`config.mk`:
```
export PLATFORM = asap7
export DESIGN_NAME = fp_align_add
export DESIGN_NICKNAME = d
export VERILOG_FILES = /design/src/rtl/fp_align_add_pkg.sv /design/src/rtl/fp_align_add_align_shifter.sv /design/src/rtl/fp_align_add.sv
export SDC_FILE = /design/constraint.sdc
export NUM_CORES = 1
export LEC_CHECK = 0
export BUFFER_PORTS_ARGS = -buffer_cell BUFx3_ASAP7_75t_R
export CELL_PAD_IN_SITES_DETAIL_PLACEMENT = 1
export CELL_PAD_IN_SITES_GLOBAL_PLACEMENT = 1
export CORE_ASPECT_RATIO = 1.1
export CORE_UTILIZATION = 40
export CORNER = WC
export DETAILED_ROUTE_END_ITERATION = 10
export GPL_ROUTABILITY_DRIVEN = 0
export PLACE_DENSITY_LB_ADDON = 0.1
export SLEW_MARGIN = 20
export SYNTH_ARGS = -nofsm -noshare
export SYNTH_HDL_FRONTEND = slang
export SYNTH_SLANG_ARGS = --single-unit
export TNS_END_PERCENT = 5
```
`constraint.sdc`:
```
# times in ps, capacitances in fF
create_clock -name clk -period 1310 [get_ports clk]
set_clock_uncertainty 10 [all_clocks]
set_input_delay 131 -clock clk [delete_from_list [all_inputs] [get_ports clk]]
set_output_delay 131 -clock clk [all_outputs]
set_load 10 [all_outputs]
```
`src/rtl/fp_align_add_pkg.sv`:
```
// Shared configuration for the floating-point align-and-add stage.
// EXP_SIZE / MANTIS_SIZE macros set the default operand widths.
`ifndef EXP_SIZE
`define EXP_SIZE 8
`endif
`ifndef MANTIS_SIZE
`define MANTIS_SIZE 23
`endif

package fp_align_add_pkg;

  localparam int EXP_SIZE_DEFAULT    = `EXP_SIZE;
  localparam int MANTIS_SIZE_DEFAULT = `MANTIS_SIZE;

  // Past this many shifts the small operand has left the guard position entirely.
  localparam int MAX_SHIFT = MANTIS_SIZE_DEFAULT + 2;

  localparam logic [1:0] IDLE  = 2'd0;
  localparam logic [1:0] ALIGN = 2'd1;
  localparam logic [1:0] ADD   = 2'd2;

  function automatic int cnt_width(input int mantis_size);
    return $clog2(mantis_size + 3);
  endfunction

endpackage

```
`src/rtl/fp_align_add_align_shifter.sv`:
```
// Alignment shifter for the small operand: shift register, sticky and shift count.
// BARREL_ALIGN_EN selects a single-cycle barrel shift instead of one bit per clock.
module align_shifter
  import fp_align_add_pkg::*;
#(
  parameter int MANTIS_SIZE = MANTIS_SIZE_DEFAULT,
  parameter int CW          = cnt_width(MANTIS_SIZE)
) (
  input  logic                   clk,
  input  logic                   rst_n,
  input  logic                   load,
  input  logic [MANTIS_SIZE-1:0] frac_in,
  input  logic [CW-1:0]          shift_in,
  input  logic                   step,
  output logic [MANTIS_SIZE+1:0] shifted,
  output logic                   sticky,
  output logic                   last
);

  localparam int W = MANTIS_SIZE + 2;

  logic [W-1:0]  sreg;
  logic          sticky_r;
  logic [CW-1:0] cnt;

`ifdef BARREL_ALIGN_EN
  logic [2*W-1:0] wide;

  // Lower half of the widened shift holds every bit that fell past guard.
  always_comb begin
    wide = {sreg, {W{1'b0}}} >> cnt;
  end

  always_ff @(posedge clk or negedge rst_n) begin
    if (!rst_n) begin
      sreg     <= '0;
      sticky_r <= 1'b0;
      cnt      <= '0;
    end else if (load) begin
      sreg     <= {1'b1, frac_in, 1'b0};
      sticky_r <= 1'b0;
      cnt      <= shift_in;
    end else if (step) begin
      sreg     <= wide[2*W-1:W];
      sticky_r <= sticky_r | (|wide[W-1:0]);
      cnt      <= '0;
    end
  end

  assign last = 1'b1;
`else
  always_ff @(posedge clk or negedge rst_n) begin
    if (!rst_n) begin
      sreg     <= '0;
      sticky_r <= 1'b0;
      cnt      <= '0;
    end else if (load) begin
      sreg     <= {1'b1, frac_in, 1'b0};
      sticky_r <= 1'b0;
      cnt      <= shift_in;
    end else if (step && (cnt != '0)) begin
      sreg     <= sreg >> 1;
      sticky_r <= sticky_r | sreg[0];
      cnt      <= cnt - 1'b1;
    end
  end

  assign last = (cnt == '0);
`endif

  assign shifted = sreg;
  assign sticky  = sticky_r;

endmodule

```
`src/rtl/fp_align_add.sv`:
```
// Floating-point align-and-add stage feeding the normalize/round pair.
// Alignment is iterative unless BARREL_ALIGN_EN is defined (see align_shifter).
module fp_align_add
  import fp_align_add_pkg::*;
#(
  parameter int EXP_SIZE    = EXP_SIZE_DEFAULT,
  parameter int MANTIS_SIZE = MANTIS_SIZE_DEFAULT
) (
  input  logic                   clk,
  input  logic                   rst_n,
  input  logic                   start,
  input  logic                   op_in,
  input  logic                   sign_a,
  input  logic                   sign_b,
  input  logic [EXP_SIZE-1:0]    exp_a,
  input  logic [EXP_SIZE-1:0]    exp_b,
  input  logic [MANTIS_SIZE-1:0] mantis_a,
  input  logic [MANTIS_SIZE-1:0] mantis_b,
  output logic                   busy,
  output logic                   done,
  output logic                   sign_out,
  output logic [EXP_SIZE-1:0]    exp_out,
  output logic [MANTIS_SIZE+2:0] mantis_out,
  output logic                   loss,
  output logic                   operator_out
);

  localparam int CW        = cnt_width(MANTIS_SIZE);
  localparam int SHIFT_CAP = MAX_SHIFT - MANTIS_SIZE_DEFAULT + MANTIS_SIZE;

  logic [1:0]             state;
  logic [EXP_SIZE-1:0]    exp_l;
  logic [MANTIS_SIZE-1:0] frac_l;
  logic                   sign_r;
  logic                   eff_op;

  logic                   a_larger;
  logic [EXP_SIZE-1:0]    exp_diff;
  logic [CW-1:0]          shift_amt;
  logic                   accept;

  logic [MANTIS_SIZE+1:0] s_shifted;
  logic                   s_sticky;
  logic                   align_last;

  logic [MANTIS_SIZE+2:0] l_ext;
  logic [MANTIS_SIZE+2:0] s_ext;
  logic [MANTIS_SIZE+2:0] result;

  // On a full tie A is treated as the larger operand.
  always_comb begin
    a_larger  = (exp_a > exp_b) || ((exp_a == exp_b) && (mantis_a >= mantis_b));
    exp_diff  = a_larger ? (exp_a - exp_b) : (exp_b - exp_a);
    shift_amt = (int'(exp_diff) > SHIFT_CAP) ? CW'(SHIFT_CAP) : CW'(exp_diff);
    accept    = (state == IDLE) && start;
  end

  align_shifter #(
    .MANTIS_SIZE (MANTIS_SIZE),
    .CW          (CW)
  ) u_align (
    .clk      (clk),
    .rst_n    (rst_n),
    .load     (accept),
    .frac_in  (a_larger ? mantis_b : mantis_a),
    .shift_in (shift_amt),
    .step     (state == ALIGN),
    .shifted  (s_shifted),
    .sticky   (s_sticky),
    .last     (align_last)
  );

  // L >= S by construction, so the subtraction never goes negative.
  always_comb begin
    l_ext  = {2'b01, frac_l, 1'b0};
    s_ext  = {1'b0, s_shifted};
    result = eff_op ? (l_ext - s_ext) : (l_ext + s_ext);
  end

  always_ff @(posedge clk or negedge rst_n) begin
    if (!rst_n) begin
      state        <= IDLE;
      busy         <= 1'b0;
      done         <= 1'b0;
      exp_l        <= '0;
      frac_l       <= '0;
      sign_r       <= 1'b0;
      eff_op       <= 1'b0;
      sign_out     <= 1'b0;
      exp_out      <= '0;
      mantis_out   <= '0;
      loss         <= 1'b0;
      operator_out <= 1'b0;
    end else begin
      done <= 1'b0;
      case (state)
        IDLE: begin
          if (start) begin
            exp_l  <= a_larger ? exp_a : exp_b;
            frac_l <= a_larger ? mantis_a : mantis_b;
            eff_op <= op_in ^ sign_a ^ sign_b;
            if (op_in)
              sign_r <= a_larger ? sign_a : ~sign_b;
            else
              sign_r <= a_larger ? sign_a : sign_b;
            busy  <= 1'b1;
            state <= ALIGN;
          end
        end
        ALIGN: begin
          if (align_last)
            state <= ADD;
        end
        ADD: begin
          mantis_out   <= result;
          exp_out      <= exp_l;
          loss         <= s_sticky;
          operator_out <= eff_op;
          sign_out     <= (result == '0) ? 1'b0 : sign_r;
          done         <= 1'b1;
          busy         <= 1'b0;
          state        <= IDLE;
        end
        default: state <= IDLE;
      endcase
    end
  end

endmodule

```
After elaboration in Yosys (flattened, before gate mapping)
Index checks and enable logic that the tools add are counted.
Word-level totals
  word-level logic and storage cells: 67
  output and inout port bits: 39
  bits in latches: 0
  RAM bits: 0
  memories kept: 0
  ROM bits: 0
  bits in registers: 105
Cells by class
  bitwise gates (word level): 4
  multipliers: 0
  equality and inequality tests: 5
  div/mod/pow operators: 0
  add/subtract/negate cells: 5
  reduce and logical (&&, ||, !) cells: 13
  mux-type cells: 22
  shift operators: 0
  order comparisons: 3
Operators by type and width (count)
  2-to-1 mux 25 bit: 2
  2-to-1 mux 23 bit: 2
  adder 25 x 25 -> 26 bit: 1
  zero test 26 bit: 1
  2-to-1 mux 26 bit: 1
  subtractor 25 x 25 -> 26 bit: 1
  greater-or-equal comparator 23 bit: 1
  2-to-1 mux 8 bit: 2
  subtractor 8 bit: 2
  2-to-1 mux 5 bit: 3
  equality test 8 bit: 1
  greater-than comparator 8 x 5 -> 1 bit (second input constant): 1
  greater-than comparator 8 bit: 1
  2-to-1 mux 1 bit: 8
  AND reduction 2 bit: 3
  zero test 5 bit: 1
  nonzero test 5 bit: 1
  subtractor 5 x 1 -> 5 bit (second input constant): 1
  2-to-1 mux 2 bit: 2
  inequality test 2 bit (second input constant): 2
  case mux 2 bit (2 select lines): 1
  nonzero test 2 bit: 2
  logical AND 1 bit: 3
  equality test 2 x 1 -> 1 bit (second input constant): 1
  7 further kinds: 8

Logic depth before layout (Yosys ltp)
  depth after elaboration: 7
  gate-level depth with buffers: 15

Modules after synthesis
Synthesis repeated with hierarchy kept, for this count alone.
Unflattened totals
  cell total of the unflattened synthesis: 1182
  area, all modules: 149.401 um^2
By module, submodules not included
  fp_align_add: area an instance 121.014 um^2, cells an instance 982, times used 1, sequential area each 28.052 um^2
  align_shifter: area an instance 28.387 um^2, cells an instance 200, times used 1, sequential area each 11.751 um^2

Least setup slack after synthesis
OpenSTA, ideal clock, no wires.
  path kind: input port to flip-flop
  from: in exp_a[0]
  to: reg u_align.cnt[3]
  required time: 1260.3 ps
  library setup time: 39.7 ps
  stages on the path: 14
  setup slack: 561.6 ps
  arrival time: 698.7 ps
  path buffers: 1
  path through: INVx1 > NAND2x1 > FAx1 > AO21x1 > AO221x1 > NAND2x1 > MAJx2 > OAI22x1 > BUFx3 > OR3x1 > OA211x2 > OA221x2 > AO33x2 > AOI22x1
On the way
  longest elaborated chain between the ends: 7
  elaborated cells on any way between the ends: 10
  those cells by class: add/sub: 2; order compare: 2; eq/ne: 1; mux: 3; reduce/logical: 2
Ends and longest elaborated chain
  start: declaration: RTL line fp_align_add.sv:15  | input logic [EXP_SIZE-1:0] exp_a,
  branches (longest 3 deep; another with greater-than comparator 8 bit)
  2-to-1 mux 8 bit (*): RTL line fp_align_add.sv:53  | exp_diff = a_larger ? (exp_a - exp_b) : (exp_b - exp_a);
  greater-than comparator 8 x 5 -> 1 bit: RTL line fp_align_add.sv:54  | shift_amt = (int'(exp_diff) > SHIFT_CAP) ? CW'(SHIFT_CAP) : CW'(exp_diff);
  2-to-1 mux 5 bit (*): RTL line fp_align_add.sv:54
  2-to-1 mux 5 bit (*): RTL line fp_align_add_align_shifter.sv:57  | end else if (load) begin
  end signal: assignment: RTL line fp_align_add_align_shifter.sv:60  | cnt <= shift_in;
  end signal: assignment: RTL line fp_align_add_align_shifter.sv:64  | cnt <= cnt - 1'b1;
  end: declaration: RTL line fp_align_add_align_shifter.sv:24  | logic [CW-1:0] cnt;
Every way passes the cells marked *.
A chain may end at the register's enable or synchronous reset.

Worst setup path after layout
  from: in exp_a[0]
  to: reg u_align.sreg[23], in the netlist u_align.shifted[23]
On the way
  longest elaborated chain between the ends: 5
  elaborated cells on any way between the ends: 6
  those cells by class: order compare: 1; eq/ne: 1; mux: 2; reduce/logical: 2
Ends and longest elaborated chain
  branches (longest 2 deep; another with greater-than comparator 8 bit)
  logical OR 1 bit (*): RTL line fp_align_add.sv:52  | a_larger = (exp_a > exp_b) || ((exp_a == exp_b) && (mantis_a >= mantis_b));
  2-to-1 mux 23 bit (*): RTL line fp_align_add.sv:65  | .frac_in (a_larger ? mantis_b : mantis_a),
  2-to-1 mux 25 bit (*): RTL line fp_align_add_align_shifter.sv:57
  end signal: assignment: RTL line fp_align_add_align_shifter.sv:58  | sreg <= {1'b1, frac_in, 1'b0};
  end signal: assignment: RTL line fp_align_add_align_shifter.sv:62  | sreg <= sreg >> 1;
  end: declaration: RTL line fp_align_add_align_shifter.sv:22  | logic [W-1:0] sreg;
Marked as above.

==> summary.txt <==
outcome -> complete, no violations
Power Density -> 4901 nW/um^2
Root Buffer -> BUFx4
WL M4 -> 178 um
cts bufs inserted -> 9
Async S/R FF share, synth -> 100.0%
post-route worst setup slack -> 477.6 ps
setup tns final -> 0 ps
die footprint -> 435.3 um^2
Most common cell on crit path -> NAND2x1
CTS Sinks -> 105
Starting DRT DRC Count -> 220
max incr delay on CP -> 117 ps
Unique masters post-synth -> 46
# setup viols final -> 0
IO buf count -> 106
# DRC -> 0
Final Slew Violations -> 0
Yosys warning count -> 1
I/O pins -> 107
layout overhead on the synthesized area -> 11.81%
first-pass GRT wire length -> 5.047 mm
share of cells above drive strength 1 -> 39.75%
Core ar. -> 348.5 um^2
final WL -> 3.196 mm
# resized after CTS -> 0
Mapped Cells -> 1,107
CTS clk-pin slew, worst paths -> 49 ps
Crit-path slowest cell -> OR2x2
M2 wire length -> 1.537 mm
hold violation total from the final report -> 0
startpoint types -> primary input
wire per inst -> 2.240 um
worst vdd ir -> 0.001151 V
leak pwr -> 1541 nW
WS Path Type -> in2reg
Tmin final -> 832.4 ps
grt ovf -> 0
Post-Layout Cell Count -> 1,427
unrepaired setup endpoints after global routing -> false
WL M3 -> 1.424 mm
Slew HR -> 31.03%
die height -> 21.78 um
Worst-Margin Slew -> 220.7 ps
sequential area share after synthesis -> 27.97%
WP data arrival -> 889 ps
htree depth -> 3
hold buffers post-CTS -> 0
Synth Flop Type -> DFFASRHQNx1
Starting Density -> 40.83%
commonest non-fill, non-tap cells in the layout -> INVx1 (137), BUFx3 (110), NAND2x1 (105), DFFASRHQNx1 (105), TIEHIx1 (105)
hold crit path type -> in2async
Critical Path End Type -> flop
Post-layout nets -> 1,349
router iterations before antenna repair -> 3
CTS max path bufs -> 2
worst path cell trace -> BUFx3 > INVx1 > NAND2x1 > FAx1 > AO21x1 > AO221x1 > NAND2x1 > MAJx2 > OAI22x1 > BUFx6f > OR2x2 > BUFx3 > NAND2x1 > OA211x2 > AOI221x1
number of global-route vias before repair -> 9,611
Core Rows -> 72
Antenna Nets Post-Route -> 0
CTS tree -> built
clock latency on the worst-skew pair -> 104 ps
final period utilization -> 63.54%
hpwl dp -> 2.561 mm
Max Freq -> 1201 MHz
dpl cells -> 1,405
Setup Buffers After CTS -> 0
Max-cap violations -> 0
flops & latches, synth -> 105
via count -> 10,530
gr usage total -> 8.899%
commonest non-fill, non-tap cell in the layout -> INVx1
diode count -> 0
Place WS -> 306.9 ps
Crit Path Max Fanout -> 35
post-synthesis cell area -> 142.3 um^2
via/cell ratio -> 7.378
pin count of the biggest net entering global routing -> 56
Worst EP required -> 1367 ps
top routing layer used -> M5
average size of a mapped cell -> 0.1286 um^2
die width -> 19.98 um
-- power by group --
group / total [W] / internal (W) / switching (W)
Sequential: 0.000176 / 0.000126 / 0.0000502
Clock: 0.0000438 / 0.0000178 / 0.0000260
Combinational: 0.000560 / 0.000272 / 0.000287
-- sequential cells by signal, indices dropped and copies added (netlist names), 2 cells and up --
signal           flops
mantis_out          26
frac_l              23
u_align.cnt          5
state                2
exp_out              8
u_align.shifted     25
exp_l                8
-- area by class of cell --
cell class / count / area [um^2]
Clock buffer: 12 / 1.473
Clock inverter: 4 / 0.5978
Fill cell: 2333 / 189.4
Inverter: 139 / 6.124
Multi-Input combinational cell: 795 / 91.15
Sequential cell: 105 / 39.80
Tap cell: 144 / 4.199
Tie cell: 105 / 4.593
Timing Repair Buffer: 123 / 11.18
-- cell families (layout without fill, tap and decap cells) --
group / after synthesis / in the layout / share of synthesized area [%]
AOI/OAI and AO/OA: 347 / 347 / 30.21
xor gates and xnor gates: 74 / 74 / 8.421
adders and majority gates: 48 / 48 / 4.579
buffers and inverters: 206 / 278 / 7.950
DFF: 105 / 105 / 27.97
other: 1 / 105 / 0.03073
and+or+nand+nor: 326 / 326 / 20.84
-- critical path: cells and delay by family --
family                     cells  cell delay (ps)
adders and majority gates      2              104
and+or+nand+nor                4              198
buffers and inverters          4              225
AOI/OAI and AO/OA              5              217
-- cells in the mapped netlist (3+ instances only) --
cell type,n,area share [%]
NOR2x1,25,1.5
XNOR2x2,44,5.0
AO31x2,9,1.5
OA22x2,3,0.31
FAx1,3,0.43
AOI22x1,9,0.92
AND5x1,7,0.57
MAJx2,45,4.1
AOI221x1,21,3.0
BUFx3,15,0.92
OR3x1,45,2.8
OAI22x1,10,1.0
OR4x1,10,0.72
OA31x2,4,0.61
XNOR2x1,8,0.98
AND2x2,53,3.3
INVx1,138,4.2
NAND3x1,3,0.34
BUFx2,50,2.6
AO22x1,12,1.1
OA211x2,83,6.8
AO32x1,6,0.49
AND4x1,10,0.72
OA21x2,61,4.4
NAND2x1,105,6.5
OR2x2,36,2.2
AO21x1,58,3.6
OAI21x1,11,0.90
AO221x1,5,0.51
XOR2x2,22,2.5
AND3x1,27,1.7
DFFASRHQNx1,105,28
AOI21x1,43,3.5
AOI211x1,6,0.74
-- through the flow --
step / hold slack, ps / total power [W] / cell area [um^2] / utilization [%]
after detailed placement: 75.20 / 0.0007404 / 156.1 / 44.78
after CTS: 43.05 / 0.0007836 / 158.1 / 45.37
after global placement: 75.31 / 0.0007368 / 156.1 / 44.78
after global routing: 40.02 / 0.0008158 / 159.1 / 45.66
final: 42.07 / 0.0007799 / 159.1 / 45.66
after floorplan: 69.58 / 0.0006669 / 146.9 / -
-- path summary, 6_finish.rpt --
path / startpoint / end / slack (ps) / cells past startpoint
max in group asynchronous: rst_n / state[0] / 1052 / 2
worst max-delay path: exp_a[0] / u_align.shifted[23] / 478 / 15
min in group clk: mantis_out[16] / mantis_out[16] / 73 / 1
worst max register to register: u_align.shifted[2] / sign_out / 544 / 13
worst min-delay path: rst_n / frac_l[1] / 42 / 1
worst min register to register: mantis_out[16] / mantis_out[16] / 73 / 1
-- metal layers --
| metal | up-vias | track usage (%) |
|---|---|---|
| M7 | - | 0 |
| M6 | 0 | 0 |
| M2 | 6043 | 23.72 |
| M3 | 359 | 16.24 |
| M4 | 43 | 1.709 |
| M5 | 0 | 1.932 |
| M1 | 4083 | - |
Power figures use the tool's default switching activity.
